### src/rtl/pcie_vc_pkg.sv
// Shared definitions for the virtual-channel transmit stage: flow-state encoding and
// word-layout helpers (the VC tag sits in the MSB, directly above the payload).
package pcie_vc_pkg;

  localparam int VC_COUNT = 2;

  typedef enum logic {
    FLOW_RUN  = 1'b0,
    FLOW_HOLD = 1'b1
  } flow_state_e;

  function automatic int word_width(input int bus_size);
    return bus_size + 1;
  endfunction

  function automatic int vc_tag_bit(input int bus_size);
    return bus_size;
  endfunction

endpackage

### src/rtl/vc_fifo.sv
// Synchronous show-ahead FIFO used as the per-VC buffer. Push when full and pop when
// empty are ignored, so callers cannot corrupt the occupancy count.
module vc_fifo #(
  parameter int WIDTH      = 6,
  parameter int ADDR_WIDTH = 2
) (
  input  logic                  clk,
  input  logic                  reset,
  input  logic                  push,
  input  logic                  pop,
  input  logic [WIDTH-1:0]      wr_data,
  output logic [WIDTH-1:0]      rd_data,
  output logic                  full,
  output logic                  empty,
  output logic [ADDR_WIDTH:0]   count
);

  localparam int DEPTH = 1 << ADDR_WIDTH;
  localparam logic [ADDR_WIDTH:0] DEPTH_CNT = (ADDR_WIDTH + 1)'(DEPTH);

  logic [WIDTH-1:0]      mem [DEPTH];
  logic [ADDR_WIDTH-1:0] wr_ptr;
  logic [ADDR_WIDTH-1:0] rd_ptr;
  logic                  do_push;
  logic                  do_pop;

  // The extra count bit tells full from empty when the pointers coincide.
  assign full    = (count == DEPTH_CNT);
  assign empty   = (count == '0);
  assign do_push = push && !full;
  assign do_pop  = pop && !empty;
  assign rd_data = mem[rd_ptr];

  always_ff @(posedge clk) begin
    if (do_push) mem[wr_ptr] <= wr_data;
  end

  always_ff @(posedge clk) begin
    if (reset) begin
      wr_ptr <= '0;
      rd_ptr <= '0;
      count  <= '0;
    end else begin
      if (do_push) wr_ptr <= wr_ptr + 1'b1;
      if (do_pop)  rd_ptr <= rd_ptr + 1'b1;
      case ({do_push, do_pop})
        2'b10:   count <= count + 1'b1;
        2'b01:   count <= count - 1'b1;
        default: count <= count;
      endcase
    end
  end

endmodule

### src/rtl/vc_flow_tx.sv
// Per-port transmit stage: buffers words per virtual channel and issues them to the switch
// under pause/continue flow control. Define VC_TX_STRICT_PRIO_EN for fixed VC0 priority.
module vc_flow_tx
  import pcie_vc_pkg::*;
#(
  parameter int BUS_SIZE   = 5,
  parameter int ADDR_WIDTH = 2
) (
  input  logic                clk,
  input  logic                reset,
  input  logic [BUS_SIZE:0]   in_data,
  input  logic                in_valid,
  output logic                in_ready,
  input  logic                pause_vc0,
  input  logic                continue_vc0,
  input  logic                pause_vc1,
  input  logic                continue_vc1,
  output logic [BUS_SIZE:0]   data_out,
  output logic                valid_out,
  output logic                held_vc0,
  output logic                held_vc1,
  output logic                empty,
  output logic                drop_err
);

  localparam int W   = word_width(BUS_SIZE);
  localparam int TAG = vc_tag_bit(BUS_SIZE);

  // Upstream handshake: a word transfers on a cycle where in_valid && in_ready; in_ready
  // depends only on the target VC's fullness at cycle start. Downstream has no ready:
  // valid_out is a one-cycle strobe, and pause_vcN is the only back-pressure.
  logic                in_vc;
  logic [1:0]          push;
  logic [1:0]          pop;
  logic [1:0]          full;
  logic [1:0]          fifo_empty;
  logic [1:0]          pause_v;
  logic [1:0]          cont_v;
  logic [1:0]          elig;
  logic                any_pop;
  logic                sel;
  logic [W-1:0]        rd_data [VC_COUNT];
  logic [ADDR_WIDTH:0] count   [VC_COUNT];
  flow_state_e         state   [VC_COUNT];

  assign in_vc    = in_data[TAG];
  assign in_ready = in_vc ? !full[1] : !full[0];
  assign push[0]  = in_valid && in_ready && !in_vc;
  assign push[1]  = in_valid && in_ready && in_vc;
  assign pause_v  = {pause_vc1, pause_vc0};
  assign cont_v   = {continue_vc1, continue_vc0};

  for (genvar v = 0; v < VC_COUNT; v++) begin : g_vc
    vc_fifo #(.WIDTH(W), .ADDR_WIDTH(ADDR_WIDTH)) u_fifo (
      .clk     (clk),
      .reset   (reset),
      .push    (push[v]),
      .pop     (pop[v]),
      .wr_data (in_data),
      .rd_data (rd_data[v]),
      .full    (full[v]),
      .empty   (fifo_empty[v]),
      .count   (count[v])
    );
    // A pause blocks the pop in the very cycle it arrives.
    assign elig[v] = !fifo_empty[v] && (state[v] == FLOW_RUN) && !pause_v[v];
  end

  always_ff @(posedge clk) begin
    for (int v = 0; v < VC_COUNT; v++) begin
      if (reset)           state[v] <= FLOW_RUN;
      else if (pause_v[v]) state[v] <= FLOW_HOLD;
      else if (cont_v[v])  state[v] <= FLOW_RUN;
    end
  end

  assign held_vc0 = (state[0] == FLOW_HOLD);
  assign held_vc1 = (state[1] == FLOW_HOLD);
  assign empty    = (count[0] == '0) && (count[1] == '0);
  assign any_pop  = |elig;

`ifdef VC_TX_STRICT_PRIO_EN
  always_comb begin
    sel = elig[0] ? 1'b0 : 1'b1;
    pop = '0;
    if (any_pop) pop[sel] = 1'b1;
  end
`else
  logic rr_ptr;

  always_comb begin
    sel = (&elig) ? rr_ptr : elig[1];
    pop = '0;
    if (any_pop) pop[sel] = 1'b1;
  end
`endif

  always_ff @(posedge clk) begin
    if (reset) begin
      data_out  <= '0;
      valid_out <= 1'b0;
      drop_err  <= 1'b0;
`ifndef VC_TX_STRICT_PRIO_EN
      rr_ptr    <= 1'b0;
`endif
    end else begin
      valid_out <= any_pop;
      if (any_pop) begin
        data_out <= rd_data[sel];
`ifndef VC_TX_STRICT_PRIO_EN
        rr_ptr   <= ~sel;
`endif
      end
      if (in_valid && !in_ready) drop_err <= 1'b1;
    end
  end

endmodule

### config.mk
export PLATFORM = ihp-sg13g2
export DESIGN_NAME = vc_flow_tx
export DESIGN_NICKNAME = d
export VERILOG_FILES = /design/src/rtl/pcie_vc_pkg.sv /design/src/rtl/vc_fifo.sv /design/src/rtl/vc_flow_tx.sv
export SDC_FILE = /design/constraint.sdc
export NUM_CORES = 1
export LEC_CHECK = 0
export ABC_AREA = 1
export BUFFER_PORTS_ARGS = -buffer_cell sg13g2_buf_2
export CELL_PAD_IN_SITES_DETAIL_PLACEMENT = 2
export CELL_PAD_IN_SITES_GLOBAL_PLACEMENT = 2
export CORE_MARGIN = 25
export CORE_UTILIZATION = 36
export DETAILED_ROUTE_END_ITERATION = 12
export HOLD_SLACK_MARGIN = 0.12
export PLACE_DENSITY_LB_ADDON = 0.1
export SLEW_MARGIN = 40
export SYNTH_ARGS = -nofsm -noshare
export SYNTH_HDL_FRONTEND = slang
export SYNTH_SLANG_ARGS = --single-unit
### constraint.sdc
create_clock -name clk -period 0.89 [get_ports clk]
set_input_delay 0.1335 -clock clk [delete_from_list [all_inputs] [get_ports clk]]
set_output_delay 0.1335 -clock clk [all_outputs]
set_load 0.005 [all_outputs]
# After elaboration in Yosys (flattened, before gate mapping)
# Memories as Yosys holds them, arrays and structs flattened. A register that Yosys moved wholly into a read port is not among the register bits.
# Cells that the tools add are included.
[totals]
ff_bits = 23
mem_bits_rw = 50
in_bits = 13
word_cells = 104
mem_count = 3
[classes]
n_addsub = 8
order_cmp = 3
eq_ne = 6
n_mux = 38
bitwise_logic = 8
n_reduce_logical = 28
[mem_list]
columns = ["name", "depth", "width", "read_ports", "rd_clocked_by_memory_dff", "write_ports", "line", "rtl"]
rows = [
  ["g_vc[0].u_fifo.mem", 4, 6, 1, 1, 1, "vc_fifo.sv:21", "logic [WIDTH-1:0] mem [DEPTH];"],
  ["g_vc[1].u_fifo.mem", 4, 6, 1, 1, 1, "vc_fifo.sv:21", ""],
  ["state", 2, 1, 2, 0, 2, "vc_flow_tx.sv:44", "flow_state_e state [VC_COUNT];"],
]
[ops]
columns = ["op", "count"]
rows = [
  ["2-to-1 mux 1 bit", 27],
  ["2-to-1 mux 6 bit", 3],
  ["logical AND 1 bit", 14],
  ["case mux 3 bit (2 select lines)", 2],
  ["2-to-1 mux 2 bit", 5],
  ["adder 2 x 1 -> 2 bit (second input constant)", 4],
  ["logical NOT 1 bit", 8],
  ["adder 3 x 1 -> 3 bit (second input constant)", 2],
  ["equality test 3 bit (second input constant)", 2],
  ["logical NOT 3 bit", 2],
  ["subtractor 3 x 1 -> 3 bit (second input constant)", 2],
  ["equality test 2 x 1 -> 1 bit (second input constant)", 2],
  ["equality test 2 bit (second input constant)", 2],
  ["OR 1 bit", 4],
  ["nonzero test 2 bit", 2],
  ["inverter 1 bit", 3],
  ["greater-or-equal comparator 2 bit (second input constant)", 1],
  ["< comparator 1 x 2 -> 1 bit (second input constant)", 1],
  ["inverter 1 -> 2 bit", 1],
  ["AND reduction 2 bit", 1],
  ["OR reduction 2 bit", 1],
  ["demux 1 bit (select 1 bit)", 1],
  ["greater-or-equal comparator 1 bit (second input constant)", 1],
]

# Longest topological paths before layout
# Gate-level depths: netlist (run 1).
[depth]
word_depth = 14
depth_mapped = 10

# Cells and area by module
# A second synthesis (run 1) with hierarchy kept.
[unflattened]
hier_cells = 443
area_unflattened_um2 = 6774.5
[modules_own_cells]
columns = ["mod", "n_inst", "cells_per_inst", "area_per_inst_um2"]
rows = [
  ["vc_fifo (g_vc[0].u_fifo)", 1, 177, 2817.5],
  ["vc_fifo (g_vc[1].u_fifo)", 1, 179, 2812.1],
  ["vc_flow_tx", 1, 87, 1144.9],
]

# Worst setup path after synthesis (run 1)
# Ideal clock, no wire load.
[synth_timing]
kind = "register to register"
from = "reg g_vc[0].u_fifo.count[0]"
to = "mem g_vc[0].u_fifo.mem[3][2]"
setup_ns = 0.122
arrival_ns = 0.826
t_required_ns = 0.768
path_slack_ns = -0.058
path_stages_with_launch = 10
path_buffers = 1
period_less_slack_ns = 0.948
cell_sequence = "dfrbpq_1 -> nor2_2 -> a21oi_2 -> nand2_2 -> inv_4 -> nand2_2 -> nor2_2 -> buf_8 -> nor2_1 -> a21oi_1"
[synth_via]
elab_chain_cells = 8
[synth_lines]
columns = ["element", "line", "rtl"]
rows = [
  ["start, declared", "vc_fifo.sv:15", "output logic [ADDR_WIDTH:0] count"],
  ["start signal, assigned", "vc_fifo.sv:47", "2'b10: count <= count + 1'b1;"],
  ["start signal, assigned", "vc_fifo.sv:48", "2'b01: count <= count - 1'b1;"],
  ["start signal, assigned", "vc_fifo.sv:49", "default: count <= count;"],
  ["equality test 3 bit (*)", "vc_fifo.sv:28", "assign full = (count == DEPTH_CNT);"],
  ["logical NOT 1 bit (*)", "vc_fifo.sv:30, vc_flow_tx.sv:47", ""],
  ["2-to-1 mux 1 bit", "vc_flow_tx.sv:47", "assign in_ready = in_vc ? !full[1] : !full[0];"],
  ["logical AND 1 bit (2 in a row)", "vc_flow_tx.sv:48", "assign push[0] = in_valid && in_ready && !in_vc;"],
  ["logical AND 1 bit (*)", "vc_fifo.sv:30", "assign do_push = push && !full;"],
  ["2-to-1 mux 1 bit (*)", "vc_fifo.sv:35", "if (do_push) mem[wr_ptr] <= wr_data;"],
  ["2-to-1 mux 1 bit (implied by the code) (*)", "vc_fifo.sv:35", ""],
  ["end, declared", "vc_fifo.sv:21", ""],
]
# Every way passes the cells marked *; elsewhere a longest branch is shown, timed or not.

# Final worst setup path (run 1)
[layout_timing]
from = "reg g_vc[1].u_fifo.count[1]"
to = "out empty"
[layout_via]
elab_chain_cells = 2
[layout_lines]
columns = ["element", "line", "rtl"]
rows = [
  ["start, declared", "vc_fifo.sv:15", ""],
  ["start signal, assigned", "vc_fifo.sv:47", ""],
  ["start signal, assigned", "vc_fifo.sv:48", ""],
  ["start signal, assigned", "vc_fifo.sv:49", ""],
  ["logical NOT 3 bit", "vc_flow_tx.sv:79", "assign empty = (count[0] == '0) && (count[1] == '0);"],
  ["logical AND 1 bit", "vc_flow_tx.sv:79", ""],
  ["end, declared", "vc_flow_tx.sv:22", "output logic empty,"],
]
# No other way between the ends.

==> results of run 1 <==
[cell usage after synthesis (7+ instances only)]
library cell   n
a21oi_1       30
nand2b_1       7
dfrbpq_1      77
nand2_1       73
o21ai_1       57
inv_1         44
nand3_1       13
nor2_1        25
buf_4          7
nor3_1        12
[power by group through the flow]
stage	combinational [mW]	sequential [mW]	clock, mW
2_1_floorplan	1.07	5.84	0
3_3_place_gp	1.62	5.90	0
3_5_place_dp	1.69	5.92	0
4_1_cts	2.04	5.88	2.57
5_1_grt	2.57	5.94	2.75
6_report	2.33	5.88	2.50
[worst max-delay path, cell delays in order, from the launching register on]
cell      delay (ps)
dfrbpq_1         180
nor2_2           120
buf_2            120
nand2_2           50
buf_1             90
nor2_2            50
buf_2             80
[timing repair]
item,4_1_cts,5_1_grt
cloned,0,0
gates resized for setup,54,54
setup buffers,22,13
endpoints found under the hold margin,9,2
pin swaps,25,21
endpoints found under the setup margin,74,76
hold buffers,11,1
[kinds of logic after synthesis]
| family | after synthesis | share of synthesized area, % |
|---|---|---|
| buf+inv | 64 | 7.18 |
| mux | 5 | 1.37 |
| xor+xnor | 2 | 0.439 |
| other cells | 1 | 0.110 |
| simple gates | 152 | 18.7 |
| compound gates | 104 | 15.2 |
| flops | 77 | 57.0 |
[final cells by class]
class / instances / area, µm² / share of cell area (%)
Clock buffer: 29 / 479 / 5.16
Timing Repair Buffer: 129 / 1470 / 15.8
Sequential cell: 77 / 3780 / 40.7
Clock inverter: 3 / 16.3 / 0.176
Inverter: 50 / 336 / 3.62
Tie cell: 77 / 559 / 6.02
Multi-Input combinational cell: 263 / 2650 / 28.5
[worst min path at each step]
stage | from | to | slack, ps | depth (start not counted)
4_1_cts | pause_vc0 | state[0] | 90 | 4
3_3_place_gp | g_vc[0].u_fifo.mem[3][5] | g_vc[0].u_fifo.mem[3][5] | 270 | 1
6_report | pause_vc0 | state[0] | 100 | 4
3_5_place_dp | g_vc[0].u_fifo.mem[0][5] | g_vc[0].u_fifo.mem[0][5] | 270 | 1
2_1_floorplan | continue_vc1 | state[1] | 200 | 1
5_1_grt | pause_vc0 | state[0] | 90 | 4
[flip-flops by register name, summed over array words and instances, names as in the netlist, named ones only]
register            cells
g_vc.u_fifo.rd_ptr      4
state                   2
g_vc.u_fifo.mem        48
g_vc.u_fifo.count       6
data_out                6
rr_ptr                  1
valid_out               1
g_vc.u_fifo.wr_ptr      4
drop_err                1
[per-layer routing]
metal	share of wire [%]	up-vias	wire length, µm
Metal1	-	1740	-
Metal5	0	-	0
Metal2	61	1478	9450
Metal3	38	14	5900
Metal4	0.29	0	45
[through the flow]
step | hold slack [ps] | cells | utilization, %
final | 105 | 628 | 52.0
after global routing | 90.1 | 628 | 52.0
after CTS | 88.0 | 620 | 49.9
after detailed placement | 275 | 557 | 43.9
after global placement | 267 | 557 | 43.9
after floorplan | 205 | 481 | -
==> reports/metrics.yaml, run 1 <==
run_status:
  status: "finished, violations left"
  violations: "max-fanout violations, negative setup slack"
cts:
  root_buffer: "buf_4"
  cts_sinks: 77
  cts_buffer_depth: 2
  clk_pin_slew_ps: 30
  htree_num_levels: 4
  clk_latency_ps: 340
  cts_tree: "done"
  cts_buffers: 17
setup_path:
  crit_path_start: "g_vc[1].u_fifo.count[1]"
  reg2reg_to: "g_vc[1].u_fifo.count[1]"
  crit_required_ps: 760
  r2r-start: "g_vc[1].u_fifo.count[1]"
  endpoint: "empty"
  critPathKind: "register to output pin"
  crit_arrival_ps: 1020
  reg2reg_slack_ps: -270
  critPathLaunchType: "register"
  critPathCaptureType: "output pin"
  reg2regPathDepth: 10
  worst-path-max-fanout: 4
drt:
  drc: 0
  vias_per_cell: 5.15
  postRouteAntennaNets: 0
  routedWlPerCell_um: 24.5
  wl_mm: 15.4
  vias: 3232
  drt-pass1-iter-count: 4
  drtIter0Drc: 115
synthesis:
  netlist.area_leader.share_pct: 57.0
  ys_ff_latch: 77
  syn_area_um2: 6620
  netlist_instances: 405
  yosysWarningCount: 1
  synth-main-ff-cell: "dfrbpq_1"
  synth_top_area_cell: "dfrbpq_1"
  yosysUniqueCellTypes: 27
  syn_area_per_cell_um2: 16.3
  yosysSeqAreaShare_pct: 57.0
  ys_top_cells_by_area: "dfrbpq_1 57%, nand2_1 8.0%, o21ai_1 7.8%"
layout:
  fin_nets: 628
  nFillCells: 1102
  layout_commonest_cell: "tiehi"
  area_growth_pct: 40.3
  fin_area_um2: 9280
  drive_gt1_share_pct: 29.3
  antenna_cells: 0
  final_cell_mix: "77 x tiehi, 74 x dfrbpq_1, 65 x buf_1"
sta:
  period_needed_ps: 1160
  max_freq_mhz: 864
  fin_crit_sh_pct: 130
  tns_ps: -11680
  worst_pin_slew_ps: 223
  slew_headroom_pct: 91.1
  report.final.setup_viol: 74
  setup_ws_ps: -268
  rsz0062_at_grt: "true"
  drv_fanout: 1
  finalHoldViolations: 0
  slew_viol_final: 0
  fin_skew_ps: 5.01
die:
  die_h_um: 186
  num_rows: 35
  die_w_um: 186
  core_area_um2: 17800
  floorplan.die_area_um2: 34400
  taps: 0
  start_util_pct: 37.1
  ios: 25
power_and_ir_drop:
  p_seq_share_pct: 54.9
  powerDensity_nw_per_um2: 1150
  ir_drop_mv: 22.8
  p_clk_share_pct: 23.4
  p_total_mw: 10.7
  p_int_mw: 8.23
  combPwrFrac_pct: 21.7
  p_sw_mw: 2.49
  p_sw_share_pct: 23.2
  leakage_nw: 588
placement:
  place_hpwl_mm: 10.3
  place_area_um2: 7840
  pre_cts_slack_ps: -213
  port_buffers: 24
  place.gp.congestion: 0.464
flow_run:
  drv_cap: 0
grt:
  grt_util_metal3_pct: 8.39
  antenna_found_initial: 0
  overflow: 0
  grt_use_metal4_pct: 0
  top_usage_layer: "Metal2"
  grt_first_pass_wirelength_mm: 22.9
  grt_pass1_vias: 3531
  grtUsageTotal_pct: 5.85
  grt_max_degree: 17
  use_metal2_pct: 15.9
min_path:
  hold_path.class: "input pin to register"
Power figures use the tool's default switching activity.
==> run 2: changes to the inputs <==
SYNTH_HIERARCHICAL = 1   (was unset)
==> reports/metrics.yaml, run 2 <==
run_status:
  status: "finished, violations left"
  violations: "max-fanout violations, negative setup slack"
grt:
  grt_pass1_vias: 3864  # +9.4%
  overflow: 0  # unchanged
  grt_max_degree: 17  # unchanged
  grt_first_pass_wirelength_mm: 26.5  # +16%
  grtUsageTotal_pct: 6.74  # +0.88 points
  antenna_found_initial: 0  # unchanged
layout:
  largest_register_ffs: 48  # unchanged
  top_register: "g_vc.u_fifo/mem"
  antenna_cells: 0  # unchanged
  nFillCells: 1164  # +5.6%
  final_cell_mix: "87 x nand2_1, 77 x tiehi, 69 x dfrbpq_1"
  stdcell_count: 677  # +7.8%
  top_regs: "g_vc.u_fifo/mem (48), data_out (6), g_vc.u_fifo/count (6)"
  fin_nets: 677  # +7.8%
  drive_gt1_share_pct: 26.1  # -3.2 points
  layout_commonest_cell: "nand2_1"
  area_growth_pct: 40.4  # about the same
  fin_area_um2: 9510  # +2.5%
synthesis:
  yosysWarningCount: 5  # +4
  netlist_instances: 443  # +9.4%
  yosysMostFrequentCell: "nand2_1"
  ys_top_cells_by_area: "dfrbpq_1 56%, nand2_1 12%, o21ai_1 6.8%"
  synth_common_cells: "116 x nand2_1, 77 x dfrbpq_1, 56 x inv_1"
  synth-main-ff-cell: "dfrbpq_1"
  synth_top_area_cell: "dfrbpq_1"
  ys_ff_latch: 77  # unchanged
  yosysSeqAreaShare_pct: 55.7  # -1.3 points
  netlist.area_leader.share_pct: 55.7  # -1.3 points
  syn_area_um2: 6770  # +2.4%
  syn_area_per_cell_um2: 15.3  # -6.4%
  yosysUniqueCellTypes: 24  # -11%
cts:
  clk_pin_slew_ps: 40  # about the same
  cts_tree: "done"
  cts_sinks: 77  # unchanged
  clk_latency_ps: 340  # about the same
  cts_buffers: 17  # unchanged
  cts_buffer_depth: 2  # unchanged
  root_buffer: "buf_4"
  htree_num_levels: 4  # unchanged
sta:
  worst_pin_slew_ps: 193  # -29.8 ps
  period_needed_ps: 1300  # +146 ps
  report.final.setup_viol: 76  # +2.7%
  slew_viol_final: 0  # unchanged
  drv_fanout: 1  # unchanged
  fin_skew_ps: 7.92  # +2.91 ps
  finalHoldViolations: 0  # unchanged
  fin_crit_sh_pct: 146  # +16 points
  slew_headroom_pct: 92.3  # +1.2 points
  setup_ws_ps: -414  # -146 ps
  max_freq_mhz: 767  # -11%
  rsz0062_at_grt: "true"
setup_path:
  critPathKind: "register to register"
  critPathCaptureType: "register"
  reg2reg_slack_ps: -410  # -150 ps
  worst-path-max-fanout: 5  # +1
  crit_slowest_cell: "dfrbpq_2"
  reg2reg_to: "g_vc[0].u_fifo/count[2]"
  path_cells: "nor2_2 -> nand2_2 -> inv_2 -> or2_1 -> nor2_2 -> inv_2 -> a21oi_2 -> buf_2 -> nand3_1 -> nand2_1 -> nand2_1 -> nor2b_1"
  crit_arrival_ps: 1530  # +510 ps
  r2r-start: "g_vc[0].u_fifo/count[1]"
  critPathLaunchType: "register"
  slowest_delay_ps: 200  # +20 ps
  crit_required_ps: 1120  # +360 ps
  reg2regPathDepth: 12  # +2
die:
  start_util_pct: 37.6  # +0.48 points
  die_w_um: 187  # +0.87%
  num_rows: 35  # unchanged
  die_h_um: 187  # +0.87%
  core_area_um2: 18000  # +1.1%
  taps: 0  # unchanged
  ios: 25  # unchanged
  floorplan.die_area_um2: 35000  # +1.7%
min_path:
  min_from: "pause_vc0"
  holdPathEnd: "state[0]"
  worstHoldPathCells: 4  # unchanged
  hold_path.class: "input pin to register"
drt:
  metal3_length_mm: 7.04  # +19%
  metal2_length_mm: 10.7  # +13%
  drtIter0Drc: 167  # +45%
  wl_mm: 18.1  # +18%
  drt-pass1-iter-count: 4  # unchanged
  vias: 3639  # +13%
  postRouteAntennaNets: 0  # unchanged
  routedWlPerCell_um: 26.8  # +9.3%
  vias_per_cell: 5.38  # +4.4%
  metal4_length_um: 397  # +780%
  drc: 0  # unchanged
power_and_ir_drop:
  powerDensity_nw_per_um2: 982  # -15%
  leakage_nw: 576  # -2.2%
  ir_drop_mv: 38.8  # +70%
  p_total_mw: 9.34  # -13%
placement:
  place_hpwl_mm: 11.8  # +14%
  port_buffers: 24  # unchanged
  dp_cells: 607  # +9.0%
  place_area_um2: 8120  # +3.6%
  place.gp.congestion: 0.484  # +4.3%
flow_run:
  drv_cap: 0  # unchanged
[run 2: changes by cell type after synthesis, moves of 4 or more]
| cell | previous run | this run |
|---|---|---|
| nand2_1 | 73 | 116 |
| nand3_1 | 13 | 26 |
| inv_1 | 44 | 56 |
| nor2_1 | 25 | 15 |
| a21oi_1 | 30 | 37 |
| a22oi_1 | 6 | 12 |
| nor3_1 | 12 | 6 |
| o21ai_1 | 57 | 51 |
| a21o_1 | 5 | 0 |
| mux2_1 | 5 | 0 |
| nand2b_1 | 7 | 3 |
[run 2: how the worst max path moves through the flow]
stage	from	end	slack [ps]	depth (start not counted)
final	g_vc[0].u_fifo/count[1]	g_vc[0].u_fifo/count[2]	-410	12
after global routing	g_vc[0].u_fifo/count[1]	g_vc[0].u_fifo/count[2]	-550	12
after detailed placement	g_vc[0].u_fifo/count[1]	g_vc[0].u_fifo/mem[0][3]	-330	10
after global placement	g_vc[0].u_fifo/count[1]	g_vc[0].u_fifo/mem[0][5]	-300	10
after CTS	g_vc[0].u_fifo/count[0]	in_ready	-290	7
after floorplan	g_vc[0].u_fifo/count[1]	g_vc[1].u_fifo/count[1]	-290	14
[run 2: layer usage]
layer   track usage (%)  vias to the layer above  part of all wire [%]
Metal5                0                        -                     0
Metal2             18.3                     1710                    59
Metal3             9.63                       51                    39
Metal1                -                     1878                     -
Metal4                0                        0                   2.2
[run 2: layout make-up]
class / count / area, µm² / share of cell area (%)
multi-input cells: 292 / 2720 / 28.6
inverters: 58 / 361 / 3.80
repair buffers: 141 / 1590 / 16.7
clock buffers: 29 / 479 / 5.04
tie cells: 77 / 559 / 5.88
flip-flops and latches: 77 / 3790 / 39.8
clock inverters: 3 / 16.3 / 0.172
[run 2: what timing repair did]
item                       in CTS  in global routing
hold endpoints to repair       46                  0
pin swaps                      25                 28
gates resized for setup        46                 54
setup buffers                  25                 19
hold buffers                   11                  0
setup endpoints to repair      77                 79
[run 2: kinds of logic after synthesis]
group | Yosys count | share of synthesized area, %
other | 3 | 0.321
flip-flops | 77 | 55.7
AO/OA/AOI/OAI | 103 | 14.3
buffers and inverters | 71 | 7.12
AND/OR/NAND/NOR | 186 | 21.9
XOR/XNOR | 3 | 0.643
[run 2: worst max-delay path: cells and delay by family, from the launching register on]
kind / cells / cell delay, ps
compound gates: 1 / 120
buf+inv: 3 / 210
flops: 1 / 200
simple gates: 8 / 670
[run 2: stage by stage]
step | TNS (ps) | hold slack (ps) | util (%) | setup slack (ps)
6_report | -23250 | 147 | 52.7 | -414
5_1_grt | -31620 | 127 | 52.7 | -546
4_1_cts | -17250 | 124 | 50.4 | -287
3_5_place_dp | -17460 | 282 | 45.0 | -328
3_3_place_gp | -14240 | 278 | 45.0 | -300
2_1_floorplan | -13370 | 186 | - | -286
[run 2: report_power, final]
part / switching (mW) / internal [mW] / total (mW)
Sequential: 0.198 / 5.34 / 5.54
Clock: 1.10 / 1.52 / 2.62
Combinational: 0.657 / 0.528 / 1.19
==> run 3: changes to the inputs <==
CORE_UTILIZATION = 40   (was 36)
PLACE_DENSITY_LB_ADDON = 0.15   (was 0.1)
clock period = 1.45 ns   (was 0.89 ns; I/O delays follow)
==> reports/metrics.yaml, run 3 (synthesized netlist as in run 2, its figures left out) <==
setup_path:
  crit_path_start: "g_vc[1].u_fifo/count[1]"
  critPathCaptureType: "register"
  r2r-start: "g_vc[1].u_fifo/count[1]"
  worst-path-max-fanout: 8  # +3
  critPathKind: "register to register"
  critPathLaunchType: "register"
  crit_required_ps: 1670  # +550 ps
  crit_arrival_ps: 1630  # +100 ps
drt:
  wl_mm: 14.5  # -20%
  postRouteAntennaNets: 0  # unchanged
  drc: 0  # unchanged
  drt-pass1-iter-count: 4  # unchanged
  vias: 3185  # -12%
  routedWlPerCell_um: 24.1  # -9.9%
  vias_per_cell: 5.29  # -1.6%
  drtIter0Drc: 124  # -26%
cts:
  cts_tree: "done"
  cts_buffer_depth: 2  # unchanged
  root_buffer: "buf_4"
  htree_num_levels: 4  # unchanged
  clk_latency_ps: 340  # about the same
  clk_pin_slew_ps: 30  # about the same
  cts_buffers: 17  # unchanged
  cts_sinks: 77  # unchanged
layout:
  layout_commonest_cell: "nand2_1"
  nFillCells: 1094  # -6.0%
  drive_gt1_share_pct: 12.8  # -13 points
  register_area_um2: 3780  # -0.24%
  area_growth_pct: 22.6
  multi_input_area_um2: 2510  # -7.5%
  top_register: "g_vc.u_fifo/mem"
  fin_area_um2: 8310  # -13%
  largest_register_ffs: 48  # unchanged
  top_regs: "g_vc.u_fifo/mem (48), data_out (6), g_vc.u_fifo/count (6)"
  fin_nets: 614  # -9.3%
  antenna_cells: 0  # unchanged
  final_cell_mix: "114 x nand2_1, 77 x tiehi, 74 x dfrbpq_1"
sta:
  drv_fanout: 1  # unchanged
  worst_pin_slew_ps: 293  # +100 ps
  tns_ps: 0  # +23250 ps
  setup_ws_ps: 40.7  # +454 ps
  max_freq_mhz: 710  # -7.5%
  slew_viol_final: 0  # unchanged
  period_needed_ps: 1410  # +106 ps
  fin_skew_ps: 3.08  # -4.83 ps
  fin_crit_sh_pct: 97.2  # -49 points
  slew_headroom_pct: 88.3  # -4.0 points
  finalHoldViolations: 0  # unchanged
  report.final.setup_viol: 0  # -100%
  rsz0062_at_grt: "true"
grt:
  grtUsageTotal_pct: 6.06  # -0.67 points
  grt_util_metal3_pct: 9.09  # -0.54 points
  grt_pass1_vias: 3474  # -10%
  antenna_found_initial: 0  # unchanged
  grt_first_pass_wirelength_mm: 22.8  # -14%
  use_metal2_pct: 15.9  # -2.4 points
  overflow: 0  # unchanged
  grt_use_metal4_pct: 0  # unchanged
  grt_max_degree: 17  # unchanged
  top_usage_layer: "Metal2"
die:
  core_area_um2: 16700  # -7.6%
  floorplan.die_area_um2: 32500  # -7.4%
  die_h_um: 180  # -3.8%
  die_w_um: 180  # -3.8%
  ios: 25  # unchanged
  start_util_pct: 40.7  # +3.1 points
  num_rows: 34  # -2.9%
  taps: 0  # unchanged
power_and_ir_drop:
  ir_drop_mv: 17.9  # -54%
  leakage_nw: 543  # -5.7%
  p_sw_mw: 1.01  # -48%
  p_int_mw: 4.33  # -41%
  powerDensity_nw_per_um2: 643  # -34%
  p_seq_share_pct: 63.3  # +4.0 points
  combPwrFrac_pct: 10.2  # -2.5 points
  p_clk_share_pct: 26.5  # -1.5 points
  p_sw_share_pct: 18.9  # -2.0 points
run_status:
  status: "finished, violations left"
  violations: "max-fanout violations"
placement:
  pre_cts_slack_ps: -4.19  # +324 ps
  place_hpwl_mm: 10.6  # -10%
  port_buffers: 24  # unchanged
  place.gp.congestion: 0.498  # +3.0%
  place_area_um2: 7560  # -6.9%
min_path:
  hold_path.class: "input pin to register"
  min_from: "in_data[0]"
flow_run:
  drv_cap: 0  # unchanged
-- run 3: worst max-delay path, cell delays in order, from the launching register on --
cell	delay, ps
dfrbpq_2	200
nor2_2	90
nand2_1	100
inv_1	70
nor2_2	50
nand2_2	60
inv_4	60
a21oi_1	100
nand2_2	150
nor2_1	120
nand2_1	110
nand2_1	80
nand2_1	60
nor2b_1	70
-- run 3: cell type report --
| cell class | count | area share (%) |
|---|---|---|
| Tie cell | 77 | 6.73 |
| Timing Repair Buffer | 78 | 8.71 |
| Clock buffer | 17 | 4.72 |
| Inverter | 58 | 3.91 |
| Multi-Input combinational cell | 292 | 30.3 |
| Sequential cell | 77 | 45.5 |
| Clock inverter | 3 | 0.197 |
-- run 3: what timing repair did --
item | 4_1_cts | 5_1_grt
hold endpoints to repair | 4 | 0
pin swaps | 3 | 8
cloned | 0 | 0
hold buffers | 6 | 0
setup endpoints to repair | 10 | 52
setup buffers | 4 | 20
gates resized for setup | 3 | 11
-- run 3: metrics by stage --
| stage | std cells | hold slack (ps) | total power [mW] | util (%) |
|---|---|---|---|---|
| floorplan | 517 | 267 | 3.74 | - |
| global placement | 552 | 277 | 3.88 | 45.4 |
| detailed placement | 552 | 281 | 3.92 | 45.4 |
| CTS | 582 | 135 | 5.36 | 48.8 |
| global route | 602 | 133 | 5.58 | 49.9 |
| finish | 602 | 144 | 5.34 | 49.9 |
-- run 3: worst paths after layout --
check | end | slack, ps | depth (start not counted)
setup / recovery | g_vc[0].u_fifo/count[2] | 40 | 13
hold / removal | g_vc[0].u_fifo/mem[1][0] | 140 | 3
setup reg to reg | g_vc[0].u_fifo/count[2] | 40 | 13
hold reg to reg | g_vc[0].u_fifo/mem[1][0] | 290 | 2
-- run 3: routing by layer --
metal   vias up  wire [µm]
Metal1     1739          -
Metal2     1432       8530
Metal3       14       5890
Metal4        0        120
Metal5        -          0
-- run 3: power by group through the flow --
stage | clock [mW] | sequential, mW | combinational (mW)
6_report | 1.41 | 3.38 | 0.545
5_1_grt | 1.55 | 3.41 | 0.625
4_1_cts | 1.45 | 3.39 | 0.527
3_5_place_dp | 0 | 3.41 | 0.502
3_3_place_gp | 0 | 3.41 | 0.477
2_1_floorplan | 0 | 3.38 | 0.356
